==> config.mk <==
export PLATFORM = ihp-sg13g2
export DESIGN_NAME = branch_target_buffer
export DESIGN_NICKNAME = d
export VERILOG_FILES = /design/src/rtl/branch_pkg.sv /design/src/rtl/btb_sweep_ctrl.sv /design/src/rtl/branch_target_buffer.sv
export SDC_FILE = /design/constraint.sdc
export NUM_CORES = 1
export LEC_CHECK = 0
export ABC_AREA = 1
export BUFFER_PORTS_ARGS = -buffer_cell sg13g2_buf_2
export CAP_MARGIN = 20
export CORE_MARGIN = 20
export CORE_UTILIZATION = 64
export DETAILED_ROUTE_END_ITERATION = 12
export PLACE_DENSITY_LB_ADDON = 0.25
export SYNTH_ARGS = -nofsm -noshare
export SYNTH_HDL_FRONTEND = slang
export SYNTH_SLANG_ARGS = --single-unit
==> constraint.sdc <==
create_clock -name clk -period 3.7 [get_ports clk]
set_clock_uncertainty 0.2 [all_clocks]
set_input_delay 0.74 -clock clk [delete_from_list [all_inputs] [get_ports clk]]
set_output_delay 0.74 -clock clk [all_outputs]
set_load 0.05 [all_outputs]
==> src/rtl/branch_pkg.sv <==
// Shared types, default geometry and PC slicing helpers for the branch
// target buffer and the direction predictor that consumes its hits.
package branch_pkg;

  localparam int PC_WIDTH    = 32;
  localparam int TABLE_WIDTH = 3;
  localparam int TAG_WIDTH   = 8;
  localparam int TABLE_SIZE  = 2 ** TABLE_WIDTH;

  // One BTB slot as seen by the lookup path.
  typedef struct packed {
    logic                 valid;
    logic [TAG_WIDTH-1:0] tag;
    logic [PC_WIDTH-1:0]  target;
  } btb_entry_t;

  // Invalidate sweep controller states.
  typedef enum logic {
    BTB_IDLE  = 1'b0,
    BTB_SWEEP = 1'b1
  } btb_state_t;

  // Word-aligned index: PC[TABLE_WIDTH+1:2]; the same slice the direction
  // predictor uses, so both tables alias identically.
  function automatic logic [TABLE_WIDTH-1:0] btb_index(input logic [PC_WIDTH-1:0] pc);
    return pc[TABLE_WIDTH+1:2];
  endfunction

  // Tag: the TAG_WIDTH bits immediately above the index.
  function automatic logic [TAG_WIDTH-1:0] btb_tag(input logic [PC_WIDTH-1:0] pc);
    return pc[TABLE_WIDTH+2+TAG_WIDTH-1:TABLE_WIDTH+2];
  endfunction

endpackage : branch_pkg

==> src/rtl/btb_sweep_ctrl.sv <==
// Invalidate sweep controller: walks every table index once, one per cycle,
// and reports busy while doing so. A new start request during a sweep
// restarts the walk from index 0.
module btb_sweep_ctrl
  import branch_pkg::*;
#(
  parameter int idx_width = TABLE_WIDTH
) (
  input  logic                 clk,
  input  logic                 rst,
  input  logic                 start_i,
  output logic                 clear_en_o,
  output logic [idx_width-1:0] clear_idx_o,
  output logic                 busy_o
);

  // Last index of the table; reaching it ends the sweep instead of wrapping.
  localparam logic [idx_width-1:0] LastIdx = '1;

  btb_state_t           state_q, state_d;
  logic [idx_width-1:0] cnt_q, cnt_d;

  // State and sweep counter registers with synchronous reset.
  // NOTE: sequential state uses non-blocking (<=) so every register samples
  // the pre-edge values of its inputs, independent of statement order.
  always_ff @(posedge clk) begin
    if (rst) begin
      state_q <= BTB_IDLE;
      cnt_q   <= '0;
    end else begin
      state_q <= state_d;
      cnt_q   <= cnt_d;
    end
  end

  // Next-state logic: start from IDLE, restart on re-trigger, exit after the last index.
  // NOTE: defaults are assigned first so no path leaves a variable unassigned
  // (which would otherwise infer a latch).
  always_comb begin
    state_d = state_q;
    cnt_d   = cnt_q;
    unique case (state_q)
      BTB_IDLE: begin
        if (start_i) begin
          state_d = BTB_SWEEP;
          cnt_d   = '0;
        end
      end
      BTB_SWEEP: begin
        if (start_i) begin
          cnt_d = '0;
        end else if (cnt_q == LastIdx) begin
          state_d = BTB_IDLE;
          cnt_d   = '0;
        end else begin
          cnt_d = cnt_q + 1'b1;
        end
      end
      default: begin
        state_d = BTB_IDLE;
        cnt_d   = '0;
      end
    endcase
  end

  // Outputs are decodes of registered state only, so busy never glitches.
  assign busy_o      = (state_q == BTB_SWEEP);
  assign clear_en_o  = busy_o;
  assign clear_idx_o = cnt_q;

endmodule : btb_sweep_ctrl

==> src/rtl/branch_target_buffer.sv <==
// Direct-mapped branch target buffer for the fetch stage.
// Lookup is combinational from the registered table; taken branches resolved
// in ID write their target. Invalidate clears all entries via a one-entry-
// per-cycle sweep, during which lookups miss and updates are dropped.
// Optional feature macro: BTB_BYPASS_EN -- forward a same-cycle accepted
// update to a matching lookup (write-to-read forwarding).
// tag_width/pc_width must match the branch_pkg defaults (shared entry type).
module branch_target_buffer
  import branch_pkg::*;
#(
  parameter int table_width = TABLE_WIDTH,
  parameter int tag_width   = TAG_WIDTH,
  parameter int pc_width    = PC_WIDTH
) (
  input  logic                clk,
  input  logic                rst,
  // Fetch-side lookup
  input  logic [pc_width-1:0] IF_PC,
  output logic                IF_BTBHit,
  output logic [pc_width-1:0] IF_PredictedTarget,
  // Decode-side update
  input  logic [pc_width-1:0] ID_PC,
  input  logic                ID_AttemptBranch,
  input  logic                ID_BranchTaken,
  input  logic [pc_width-1:0] ID_BranchTarget,
  // Invalidate (fence.i)
  input  logic                Invalidate,
  output logic                BTB_Busy
);

  localparam int table_size = 2 ** table_width;

  // Table storage: valid bits are reset, payload arrays are not.
  logic [table_size-1:0] valid_q;
  logic [tag_width-1:0]  tag_q    [table_size];
  logic [pc_width-1:0]   target_q [table_size];

  // Sweep controller interface.
  logic                   clear_en;
  logic [table_width-1:0] clear_idx;
  logic                   busy;

  // Lookup and write-port decodes.
  logic [table_width-1:0] if_idx;
  logic [tag_width-1:0]   if_tag;
  logic [table_width-1:0] wr_idx;
  logic [tag_width-1:0]   wr_tag;
  logic                   wr_en;
  btb_entry_t             rd_entry;
  logic                   lk_hit;
  logic [pc_width-1:0]    lk_target;

  btb_sweep_ctrl #(
    .idx_width (table_width)
  ) u_sweep (
    .clk         (clk),
    .rst         (rst),
    .start_i     (Invalidate),
    .clear_en_o  (clear_en),
    .clear_idx_o (clear_idx),
    .busy_o      (busy)
  );

  assign BTB_Busy = busy;

  assign if_idx = btb_index(IF_PC);
  assign if_tag = btb_tag(IF_PC);
  assign wr_idx = btb_index(ID_PC);
  assign wr_tag = btb_tag(ID_PC);

  // Only taken branches allocate; a sweep in progress or a same-cycle
  // invalidate request takes priority and drops the update.
  assign wr_en = ID_AttemptBranch && ID_BranchTaken && !busy && !Invalidate;

  // Valid bits: reset clears all, the sweep clears one per cycle, updates set.
  // Sweep clear and update are mutually exclusive since wr_en requires !busy.
  always_ff @(posedge clk) begin
    if (rst) begin
      valid_q <= '0;
    end else begin
      if (clear_en) begin
        valid_q[clear_idx] <= 1'b0;
      end
      if (wr_en) begin
        valid_q[wr_idx] <= 1'b1;
      end
    end
  end

  // Tag/target payload write port.
  // NOTE: the payload arrays are deliberately left out of reset; an entry is
  // only ever consumed when its valid bit is set, so reset logic on them
  // would buy nothing and block RAM inference.
  always_ff @(posedge clk) begin
    if (wr_en) begin
      tag_q[wr_idx]    <= wr_tag;
      target_q[wr_idx] <= ID_BranchTarget;
    end
  end

  // Read the indexed entry and compare its tag against the fetch PC.
  always_comb begin
    rd_entry        = '0;
    rd_entry.valid  = valid_q[if_idx];
    rd_entry.tag    = tag_q[if_idx];
    rd_entry.target = target_q[if_idx];
    lk_hit          = rd_entry.valid && (rd_entry.tag == if_tag) && !busy;
    lk_target       = rd_entry.target;
`ifdef BTB_BYPASS_EN
    // Forward an update accepted this cycle to a lookup of the same PC slot.
    if (wr_en && (wr_idx == if_idx) && (wr_tag == if_tag)) begin
      lk_hit    = 1'b1;
      lk_target = ID_BranchTarget;
    end
`endif
  end

  // Miss returns zero so downstream muxing never sees stale targets.
  assign IF_BTBHit          = lk_hit;
  assign IF_PredictedTarget = lk_hit ? lk_target : '0;

endmodule : branch_target_buffer
# == Yosys cells after proc, flatten, opt, wreduce, memory -nomap -nowiden ==
# Memories as Yosys holds them, arrays and structs flattened.
# Index checks and enable logic that the tools add are counted.
# totals
register_bits,12
memories,2
word_cells,47
output_inout_bits,34
mem_bits_rw,320
in_bits,101
# mem_list
memory,depth,word_bits,read_ports,rd_clocked_by_memory_dff,write_ports,line_no,source
target_q,8,32,1,0,1,branch_target_buffer.sv:36,logic [pc_width-1:0] target_q [table_size];
tag_q,8,8,1,0,1,branch_target_buffer.sv:35,logic [tag_width-1:0] tag_q [table_size];
# classes
bitwise,4
n_reduce_logical,9
add_sub_neg,1
order_cmp,5
eq_ne,3
mux,20
# op_table
op,n
$mux 32,1
$mux 8,3
$lt 3x4->1 const B,3
$mux 3,3
$and 8x8->8,1
$eq 8x8->1,1
$mux 1,8
$not 8->8,1
$or 8x8->8,1
$logic_and 1x1->1,7
$demux 1 s3,2
$ge 3x1->1 const B,2
$pmux 3 s2,1
$add 3x1->3 const B,1
$bmux 1 s3,1
$eq 3x3->1 const B,1
$logic_not 1->1,2
$ne 2x2->1 const B,1
$pmux 1 s2,1
$not 1->1,1

# == Longest topological paths before layout ==
# Gate-level depths: netlist of run 1.
# depth
depth_word,10
ltp_mapped,14

# == By module ==
# From an unflattened synthesis of run 1, not the netlist that was laid out.
# hier_totals
hier_cells,1792
area_unflattened_um2,29293.5
# modules_own_cells
mod,instances,cells_per_inst,area_each_um2,seq_area_each_um2
branch_target_buffer,1,1764,28907.0,16068.3
btb_sweep_ctrl,1,28,386.5,196.0

# == Least setup slack after synthesis of run 1 ==
# OpenSTA, ideal clock, no wires.
# synth_path
path_type,input port to output port
startpoint,input port IF_PC[4]
endpoint,output port IF_PredictedTarget[0]
cell_stages,12
n_path_buf,3
t_arrival_ns,1.949
slack_ns,0.811
t_required_ns,2.760
cell_sequence,buf_16 inv_16 buf_16 nand2b_1 nand3_1 nand3_1 nand2_1 xnor2_1 nor2_1 nand3_1 buf_4 nor3_1
# synth_between
elab_chain_cells,5
word_cells_on_any_way,8
# synth_lines
element,line_no,source
"start, declared",branch_target_buffer.sv:18,"input logic [pc_width-1:0] IF_PC,"
$mem_v2 8x8 / $bmux 1 s3 (equally long branches),--,
$eq 8x8->1 / $mux 1 (equally long branches),"branch_target_buffer.sv:107, branch_target_buffer.sv:104",
$logic_and 1x1->1 (2 in series),branch_target_buffer.sv:107,lk_hit = rd_entry.valid && (rd_entry.tag == if_tag) && !busy;
$mux 32 *,branch_target_buffer.sv:120,assign IF_PredictedTarget = lk_hit ? lk_target : '0;
"end, declared",branch_target_buffer.sv:20,"output logic [pc_width-1:0] IF_PredictedTarget,"
# Mark *: on every way between the ends. The rest lies on a longest branch, timed or not. The select of a mux whose other input is x is not followed.

# == Worst setup path after layout of run 1 ==
# layout_path
startpoint,input port IF_PC[4]
endpoint,output port IF_PredictedTarget[22]
# The elaborated chain is that of the path after synthesis.

==> impl_metrics.env, run 1 <==
export IMPL_comb_power_share_pct=7.6
export IMPL_pin_count_of_the_biggest_net_entering_global_routing=9
export IMPL_fillers=1919
export IMPL_port_buffer_count=92
export IMPL_power_per_cell_area_nw_per_um2=277
export IMPL_worst_hold_path_type="reg2reg"
export IMPL_timing_critical_path_from_type="input port"
export IMPL_ys_seq_area_share_pct=54.9
export IMPL_num_antenna_cells=0
export IMPL_placement_cell_area_um2=32400
export IMPL_synth_area_mux_share_pct=0
export IMPL_clock_sinks=332
export IMPL_max_cap_violations=0
export IMPL_worst_ir_drop_vdd_uv=7080
export IMPL_final_max_slew_viol_count=0
export IMPL_ys_top_cells_by_area="sg13g2_dfrbpq_1, sg13g2_nand2_1, sg13g2_o21ai_1, sg13g2_a21oi_1, sg13g2_a221oi_1"
export IMPL_dieWidth_um=255
export IMPL_io_pins=135
export IMPL_clk_pin_slew_worst_paths_ps=30
export IMPL_synthCells=1790
export IMPL_drt_pass1_iter_count=5
export IMPL_hold_viol=0
export IMPL_critical_path_top_delay_family="buffers and inverters"
export IMPL_seq_power_share_pct=60.2
export IMPL_tritoncts="built"
export IMPL_yosysMostFrequentCell="sg13g2_nand2_1"
export IMPL_antenna_found_initial=0
export IMPL_critical_path_n_buffers_inverters=6
export IMPL_critical_path_cell_chain="buf_2, buf_2, buf_1, a21oi_1, o21ai_1, nand3_1, nand2_1, xnor2_1, nand3_1, buf_2, buf_1, nor3_2, buf_2"
export IMPL_synth_simple_gate_area_share_pct=18.3
export IMPL_n_tap_cell=0
export IMPL_clockBufferDepth=3
export IMPL_power_switching_uw=1700
export IMPL_detailroute_via_count=13700
export IMPL_run_status="finished clean"
export IMPL_dr_first_iter_drc_count=838
export IMPL_fin_hold_ws_ps=87.8
export IMPL_synth_compound_area_share_pct=18.2
export IMPL_crit_path_top_delay_cell="sg13g2_buf_1"
export IMPL_timing_fmax_ghz=0.283
export IMPL_max_slew_worst_pin_slew_ps=384
export IMPL_swShare_pct=17.6
export IMPL_crit_type="in2out"
export IMPL_critical_path_endpoint_type="output pin"
export IMPL_core_area_um2=45400
export IMPL_first_pass_grt_wire_length_um=89600
export IMPL_clkPwrFrac_pct=32.2
export IMPL_synth_seq_cells=332
export IMPL_grt_setup_unrepaired="no"
export IMPL_floorplan_die_area_um2=65100
export IMPL_maximum_single_stage_delay_on_the_critical_path_ps=230
export IMPL_area_growth_syn_to_fin_pct=17.6
export IMPL_p_int_uw=7950
export IMPL_core_rowCount=56
export IMPL_synth_top_area_cell="sg13g2_dfrbpq_1"
export IMPL_fraction_of_final_layout_cells_sized_beyond_drive_strength_1_pct=9.48
export IMPL_synth_cell_area_um2=29600
export IMPL_worst_endpoint_arrival_ps=2600
export IMPL_overflow=0
export IMPL_clock_tree_htree_level_count=3
export IMPL_synthDistinctLibCells=32
export IMPL_clk_insertion_delay_late_ps=310
export IMPL_total_routing_usage_reported_by_global_routing_pct=11.3
export IMPL_finish_net_count=2428
export IMPL_totalNegativeSetupSlack_ps=0
export IMPL_route_antenna_remaining_nets=0
export IMPL_place_inst=2274
export IMPL_syn_avg_cell_area_um2=16.5
export IMPL_die_height_um=255
export IMPL_post_dp_hpwl_um=42200
export IMPL_timing_reg2reg_worst_path_depth=8
export IMPL_drt_wirelength_per_cell_um=24.3
export IMPL_grt_pass1_vias=13400
export IMPL_clockRootBuffer="sg13g2_buf_8"
export IMPL_route_detailed_vias_per_inst=5.87
export IMPL_finalCriticalPeriod_ps=3540
export IMPL_synthXorXnorAreaFrac_pct=0.147
export IMPL_drt_total_wl_um=56800
export IMPL_initial_core_util_pct=65.2
export IMPL_pins_over_their_fanout_limit=0
export IMPL_remaining_drc_errors=0
export IMPL_hold_path_depth=2
export IMPL_place_gp_congestion=0.515
export IMPL_netlist_area_leader_share_pct=54.9
export IMPL_yosysWarningCount=1
export IMPL_layout_cells_non_filler=2332
export IMPL_cp_common_cell="sg13g2_buf_2"
export IMPL_ff_to_ff_setup_slack_ps=1590
export IMPL_ys_flop_type="sg13g2_dfrbpq_1"
export IMPL_worst_slew_margin_rel_pct=84.7
export IMPL_worstSetupPathDepth=13
export IMPL_setup_bufs_post_cts=0
export IMPL_crit_fanout=8
export IMPL_critical_path_required_ps=2760
export IMPL_post_route_cell_area_um2=34800
export IMPL_power_leakage_uw=0.881
export IMPL_final_cycle_utilization_of_the_critical_path_pct=95.6
export IMPL_report_final_setup_viol=0
export IMPL_synth_comb_area_leader="simple AND/OR/NAND/NOR gates"
export IMPL_cts_made_buffers=51
export IMPL_synth_common_cells="sg13g2_nand2_1, sg13g2_o21ai_1, sg13g2_dfrbpq_1"
worst reg2reg max path, stage delays in order, from the launching register on:
cell	delay [ps]
sg13g2_dfrbpq_1	210
sg13g2_nor2_1	120
sg13g2_and3_1	170
sg13g2_nor2b_1	180
sg13g2_nand2_1	320
sg13g2_buf_1	240
sg13g2_buf_1	190
sg13g2_buf_1	200
sg13g2_o21ai_1	130
area by class of cell:
cell class / instances / area [µm²] / area share [%]
Clock buffer: 57 / 2390 / 6.86
Tie cell: 332 / 2410 / 6.92
Multi-Input combinational cell: 1233 / 10900 / 31.2
Sequential cell: 332 / 16300 / 46.7
Inverter: 80 / 472 / 1.36
Timing Repair Buffer: 297 / 2400 / 6.89
Clock inverter: 1 / 10.9 / 0.0313
power by group through the flow:
stage / sequential, µW / clock [µW] / combinational [µW]
2_1_floorplan: 5780 / 0 / 568
3_3_place_gp: 5830 / 0 / 662
3_5_place_dp: 5850 / 0 / 706
4_1_cts: 5810 / 3110 / 719
5_1_grt: 5850 / 3230 / 830
6_report: 5810 / 3100 / 732
flip-flops by register name, indices dropped and copies added (netlist names):
signal and flops:
valid_q 8, target_q 256, u_sweep.busy_o 1, u_sweep.clear_idx_o 3, tag_q 64
final timing paths:
check,end,startpoint
worst max-delay path,IF_PredictedTarget[22],IF_PC[4]
worst min register to register,target_q[1][14],target_q[1][14]
worst min-delay path,target_q[1][14],target_q[1][14]
worst max register to register,target_q[0][1],u_sweep.busy_o
layer usage:
| metal | global-route usage [%] | routed length, µm |
|---|---|---|
| Metal4 | 0.361 | 2590 |
| Metal5 | 0 | 55 |
| Metal3 | 17.6 | 24500 |
| Metal2 | 28.7 | 29600 |
through the flow:
stage	util [%]	setup slack (ps)	total power (µW)
global placement	71.4	213	6490
global route	76.7	1.55	9910
CTS	76.6	161	9650
finish	76.7	164	9650
detailed placement	71.4	191	6550
floorplan	-	811	6350
cell usage in the layout (no fill, tap or decap):
| master | count |
|---|---|
| sg13g2_nor3_1 | 5 |
| sg13g2_a21oi_2 | 5 |
| sg13g2_a22oi_1 | 1 |
| sg13g2_buf_8 | 12 |
| sg13g2_o21ai_1 | 337 |
| sg13g2_nand2b_1 | 22 |
| sg13g2_nor2_2 | 3 |
| sg13g2_nor2_1 | 43 |
| sg13g2_nor2b_1 | 4 |
| sg13g2_and3_1 | 1 |
| sg13g2_dfrbpq_1 | 332 |
| sg13g2_inv_16 | 1 |
| sg13g2_and2_1 | 1 |
| sg13g2_a21oi_1 | 146 |
| sg13g2_a221oi_1 | 64 |
| sg13g2_nand4_1 | 1 |
| sg13g2_buf_1 | 190 |
| sg13g2_nand2_1 | 507 |
| sg13g2_inv_2 | 1 |
| sg13g2_tiehi | 332 |
| sg13g2_nand2b_2 | 9 |
| sg13g2_nand2_2 | 6 |
| sg13g2_nand3_1 | 44 |
| sg13g2_nor2b_2 | 1 |
| sg13g2_buf_16 | 48 |
| sg13g2_buf_4 | 1 |
| sg13g2_buf_2 | 103 |
| sg13g2_xnor2_1 | 3 |
| sg13g2_nand3b_1 | 1 |
| sg13g2_inv_4 | 2 |
| sg13g2_nor3_2 | 29 |
| sg13g2_inv_1 | 77 |
repair_timing:
item	CTS	global route
resized for setup	0	2
setup endpoints to repair	0	3
hold buffers	0	0
kinds of logic after synthesis:
family / Yosys count
flops: 332
buf+inv: 224
xor+xnor: 3
compound gates: 553
other cells: 1
simple gates: 677
(Power assumes the default switching activity.)
==> run 2: changes to the inputs <==
- CORE_UTILIZATION: 64 -> 35
==> run 2 against run 1 <==
Effect of this change: power increased by 2.6%; clock-buffer cell count is the same; via count shrank 4.1%; register-to-register slack worse by 30 ps; sequential power barely moved; cell area grew 0.45%; fmax rose by 2.1%; worst hold slack got worse by 2.1 ps; final cell count hardly changed; largest cell class unchanged; highest routed layer is now Metal4.
==> impl_metrics.env, run 2 (synthesized netlist as in run 1, its figures left out) <==
export IMPL_pins_over_their_fanout_limit=0
export IMPL_clk_insertion_delay_late_ps=280
export IMPL_power_switching_uw=1760
export IMPL_timing_critical_path_from_type="input port"
export IMPL_core_rowCount=76
export IMPL_crit_type="in2out"
export IMPL_power_per_cell_area_nw_per_um2=283
export IMPL_max_flop_register="target_q"
export IMPL_p_int_uw=8140
export IMPL_report_final_setup_viol=0
export IMPL_run_status="finished clean"
export IMPL_fraction_of_final_layout_cells_sized_beyond_drive_strength_1_pct=9.79
export IMPL_route_antenna_remaining_nets=0
export IMPL_place_gp_congestion=0.494
export IMPL_dr_first_iter_drc_count=553
export IMPL_post_cts_resized_instances=0
export IMPL_clockBufferDepth=3
export IMPL_io_pins=135
export IMPL_core_area_um2=83400
export IMPL_setup_bufs_post_cts=0
export IMPL_critical_path_required_ps=2760
export IMPL_finish_net_count=2426
export IMPL_detailroute_via_count=13100
export IMPL_total_routing_usage_reported_by_global_routing_pct=7.10
export IMPL_clkPwrFrac_pct=34.1
export IMPL_critical_path_cell_chain="buf_2, buf_1, buf_1, nand2b_1, nand3_1, nand3_1, nand2_1, xnor2_1, nand3_1, buf_4, buf_1, nor3_2, buf_2"
export IMPL_worst_endpoint_arrival_ps=2520
export IMPL_layout_cells_non_filler=2330
export IMPL_comb_power_share_pct=7.2
export IMPL_worst_slew_margin_rel_pct=85.0
export IMPL_crit_fanout=8
export IMPL_critical_path_endpoint_type="output pin"
export IMPL_clockRootBuffer="sg13g2_buf_16"
export IMPL_drt_wirelength_per_cell_um=25.6
export IMPL_hold_viol=0
export IMPL_first_pass_grt_wire_length_um=92300
export IMPL_drt_pass1_iter_count=4
export IMPL_n_tap_cell=0
export IMPL_totalNegativeSetupSlack_ps=0
export IMPL_critical_path_top_delay_family="buffers and inverters"
export IMPL_clock_sinks=332
export IMPL_power_total_uw=9900
export IMPL_num_antenna_cells=0
export IMPL_worst_ir_drop_vdd_uv=12100
export IMPL_drt_total_wl_um=59600
export IMPL_port_buffer_count=92
export IMPL_clock_tree_htree_level_count=3
export IMPL_finalCriticalPeriod_ps=3460
export IMPL_post_place_ws_ps=179
export IMPL_setup_ws_ps=236
export IMPL_largest_register_ff_count=256
export IMPL_worst_hold_path_type="reg2reg"
export IMPL_power_leakage_uw=3.19
export IMPL_maximum_single_stage_delay_on_the_critical_path_ps=230
export IMPL_cts_made_buffers=51
export IMPL_pin_count_of_the_biggest_net_entering_global_routing=9
export IMPL_initial_core_util_pct=35.5
export IMPL_tritoncts="built"
export IMPL_route_detailed_vias_per_inst=5.63
export IMPL_max_slew_worst_pin_slew_ps=376
export IMPL_area_growth_syn_to_fin_pct=18.1
export IMPL_clk_pin_slew_worst_paths_ps=20
export IMPL_floorplan_die_area_um2=109000
export IMPL_commonest_cells_after_routing_fill_and_taps_aside="sg13g2_nand2_1, sg13g2_o21ai_1, sg13g2_dfrbpq_1, sg13g2_tiehi, sg13g2_buf_1"
export IMPL_post_dp_hpwl_um=45200
export IMPL_timing_fmax_ghz=0.289
export IMPL_dieWidth_um=331
export IMPL_final_cycle_utilization_of_the_critical_path_pct=93.6
export IMPL_overflow=0
export IMPL_grt_setup_unrepaired="no"
export IMPL_place_inst=2272
export IMPL_critical_path_n_buffers_inverters=6
export IMPL_layout_cells_most_common="sg13g2_nand2_1"
export IMPL_die_height_um=331
export IMPL_max_cap_violations=0
export IMPL_layout_top_registers="target_q (256), tag_q (64), valid_q (8)"
export IMPL_holdBufCountCts=0
export IMPL_swShare_pct=17.8
export IMPL_antenna_found_initial=0
export IMPL_remaining_drc_errors=0
export IMPL_grt_pass1_vias=13600
export IMPL_final_max_slew_viol_count=0
export IMPL_seq_power_share_pct=58.7
export IMPL_crit_path_top_delay_cell="sg13g2_buf_1"
## run 2: changes by cell type in the layout (fill, tap and decap cells not counted)
cell           delta
sg13g2_buf_16     +9
sg13g2_buf_2      +9
sg13g2_buf_1      -9
sg13g2_buf_8     -12
sg13g2_buf_4      +1
## run 2: power by group through the flow
stage / clock network (µW) / registers (µW) / logic (µW)
after global placement: 0 / 5840 / 688
final: 3370 / 5810 / 716
after floorplan: 0 / 5780 / 568
after global routing: 3540 / 5850 / 824
after detailed placement: 0 / 5850 / 709
after CTS: 3410 / 5810 / 714
## run 2: stage by stage
step | util [%] | instance area, µm² | hold slack, ps
4_1_cts | 41.9 | 35000 | 89.5
2_1_floorplan | - | 32000 | 65.2
6_report | 41.9 | 35000 | 85.7
5_1_grt | 41.9 | 35000 | 97.6
3_5_place_dp | 38.8 | 32400 | 81.0
3_3_place_gp | 38.8 | 32400 | 76.8
## run 2: metal layers
metal   part of all wire [%]  wire length (µm)  vias to the layer above  track usage (%)
Metal1                     -                 -                     7038                -
Metal2                    50             30100                     5971             16.0
Metal4                   1.3               780                        0                0
Metal5                     0                 0                        -                0
Metal3                    48             28700                      120             12.7
## run 2: worst register-to-register path: stages, from the launching register on
cell and delay (ps):
sg13g2_dfrbpq_1 210, sg13g2_nor2_1 140, sg13g2_and3_1 160, sg13g2_nor2b_1 220, sg13g2_nand2_1 360, sg13g2_buf_1 230, sg13g2_buf_1 190, sg13g2_buf_1 180
sg13g2_o21ai_1 120
## run 2: cell type report
class	instances	area (µm²)
clock buffers	57	2590
clock inverters	1	10.9
fillers	5185	48500
inverters	80	472
multi-input cells	1233	10900
flip-flops and latches	332	16300
tie cells	332	2410
repair buffers	295	2360
## run 2: worst paths after layout
kind	depth (start not counted)	to	startpoint	slack, ps
setup / recovery	13	IF_PredictedTarget[17]	IF_PC[4]	240
setup reg to reg	8	target_q[0][10]	u_sweep.busy_o	1560
hold / removal	2	target_q[1][2]	target_q[1][2]	90
hold reg to reg	2	target_q[1][2]	target_q[1][2]	90
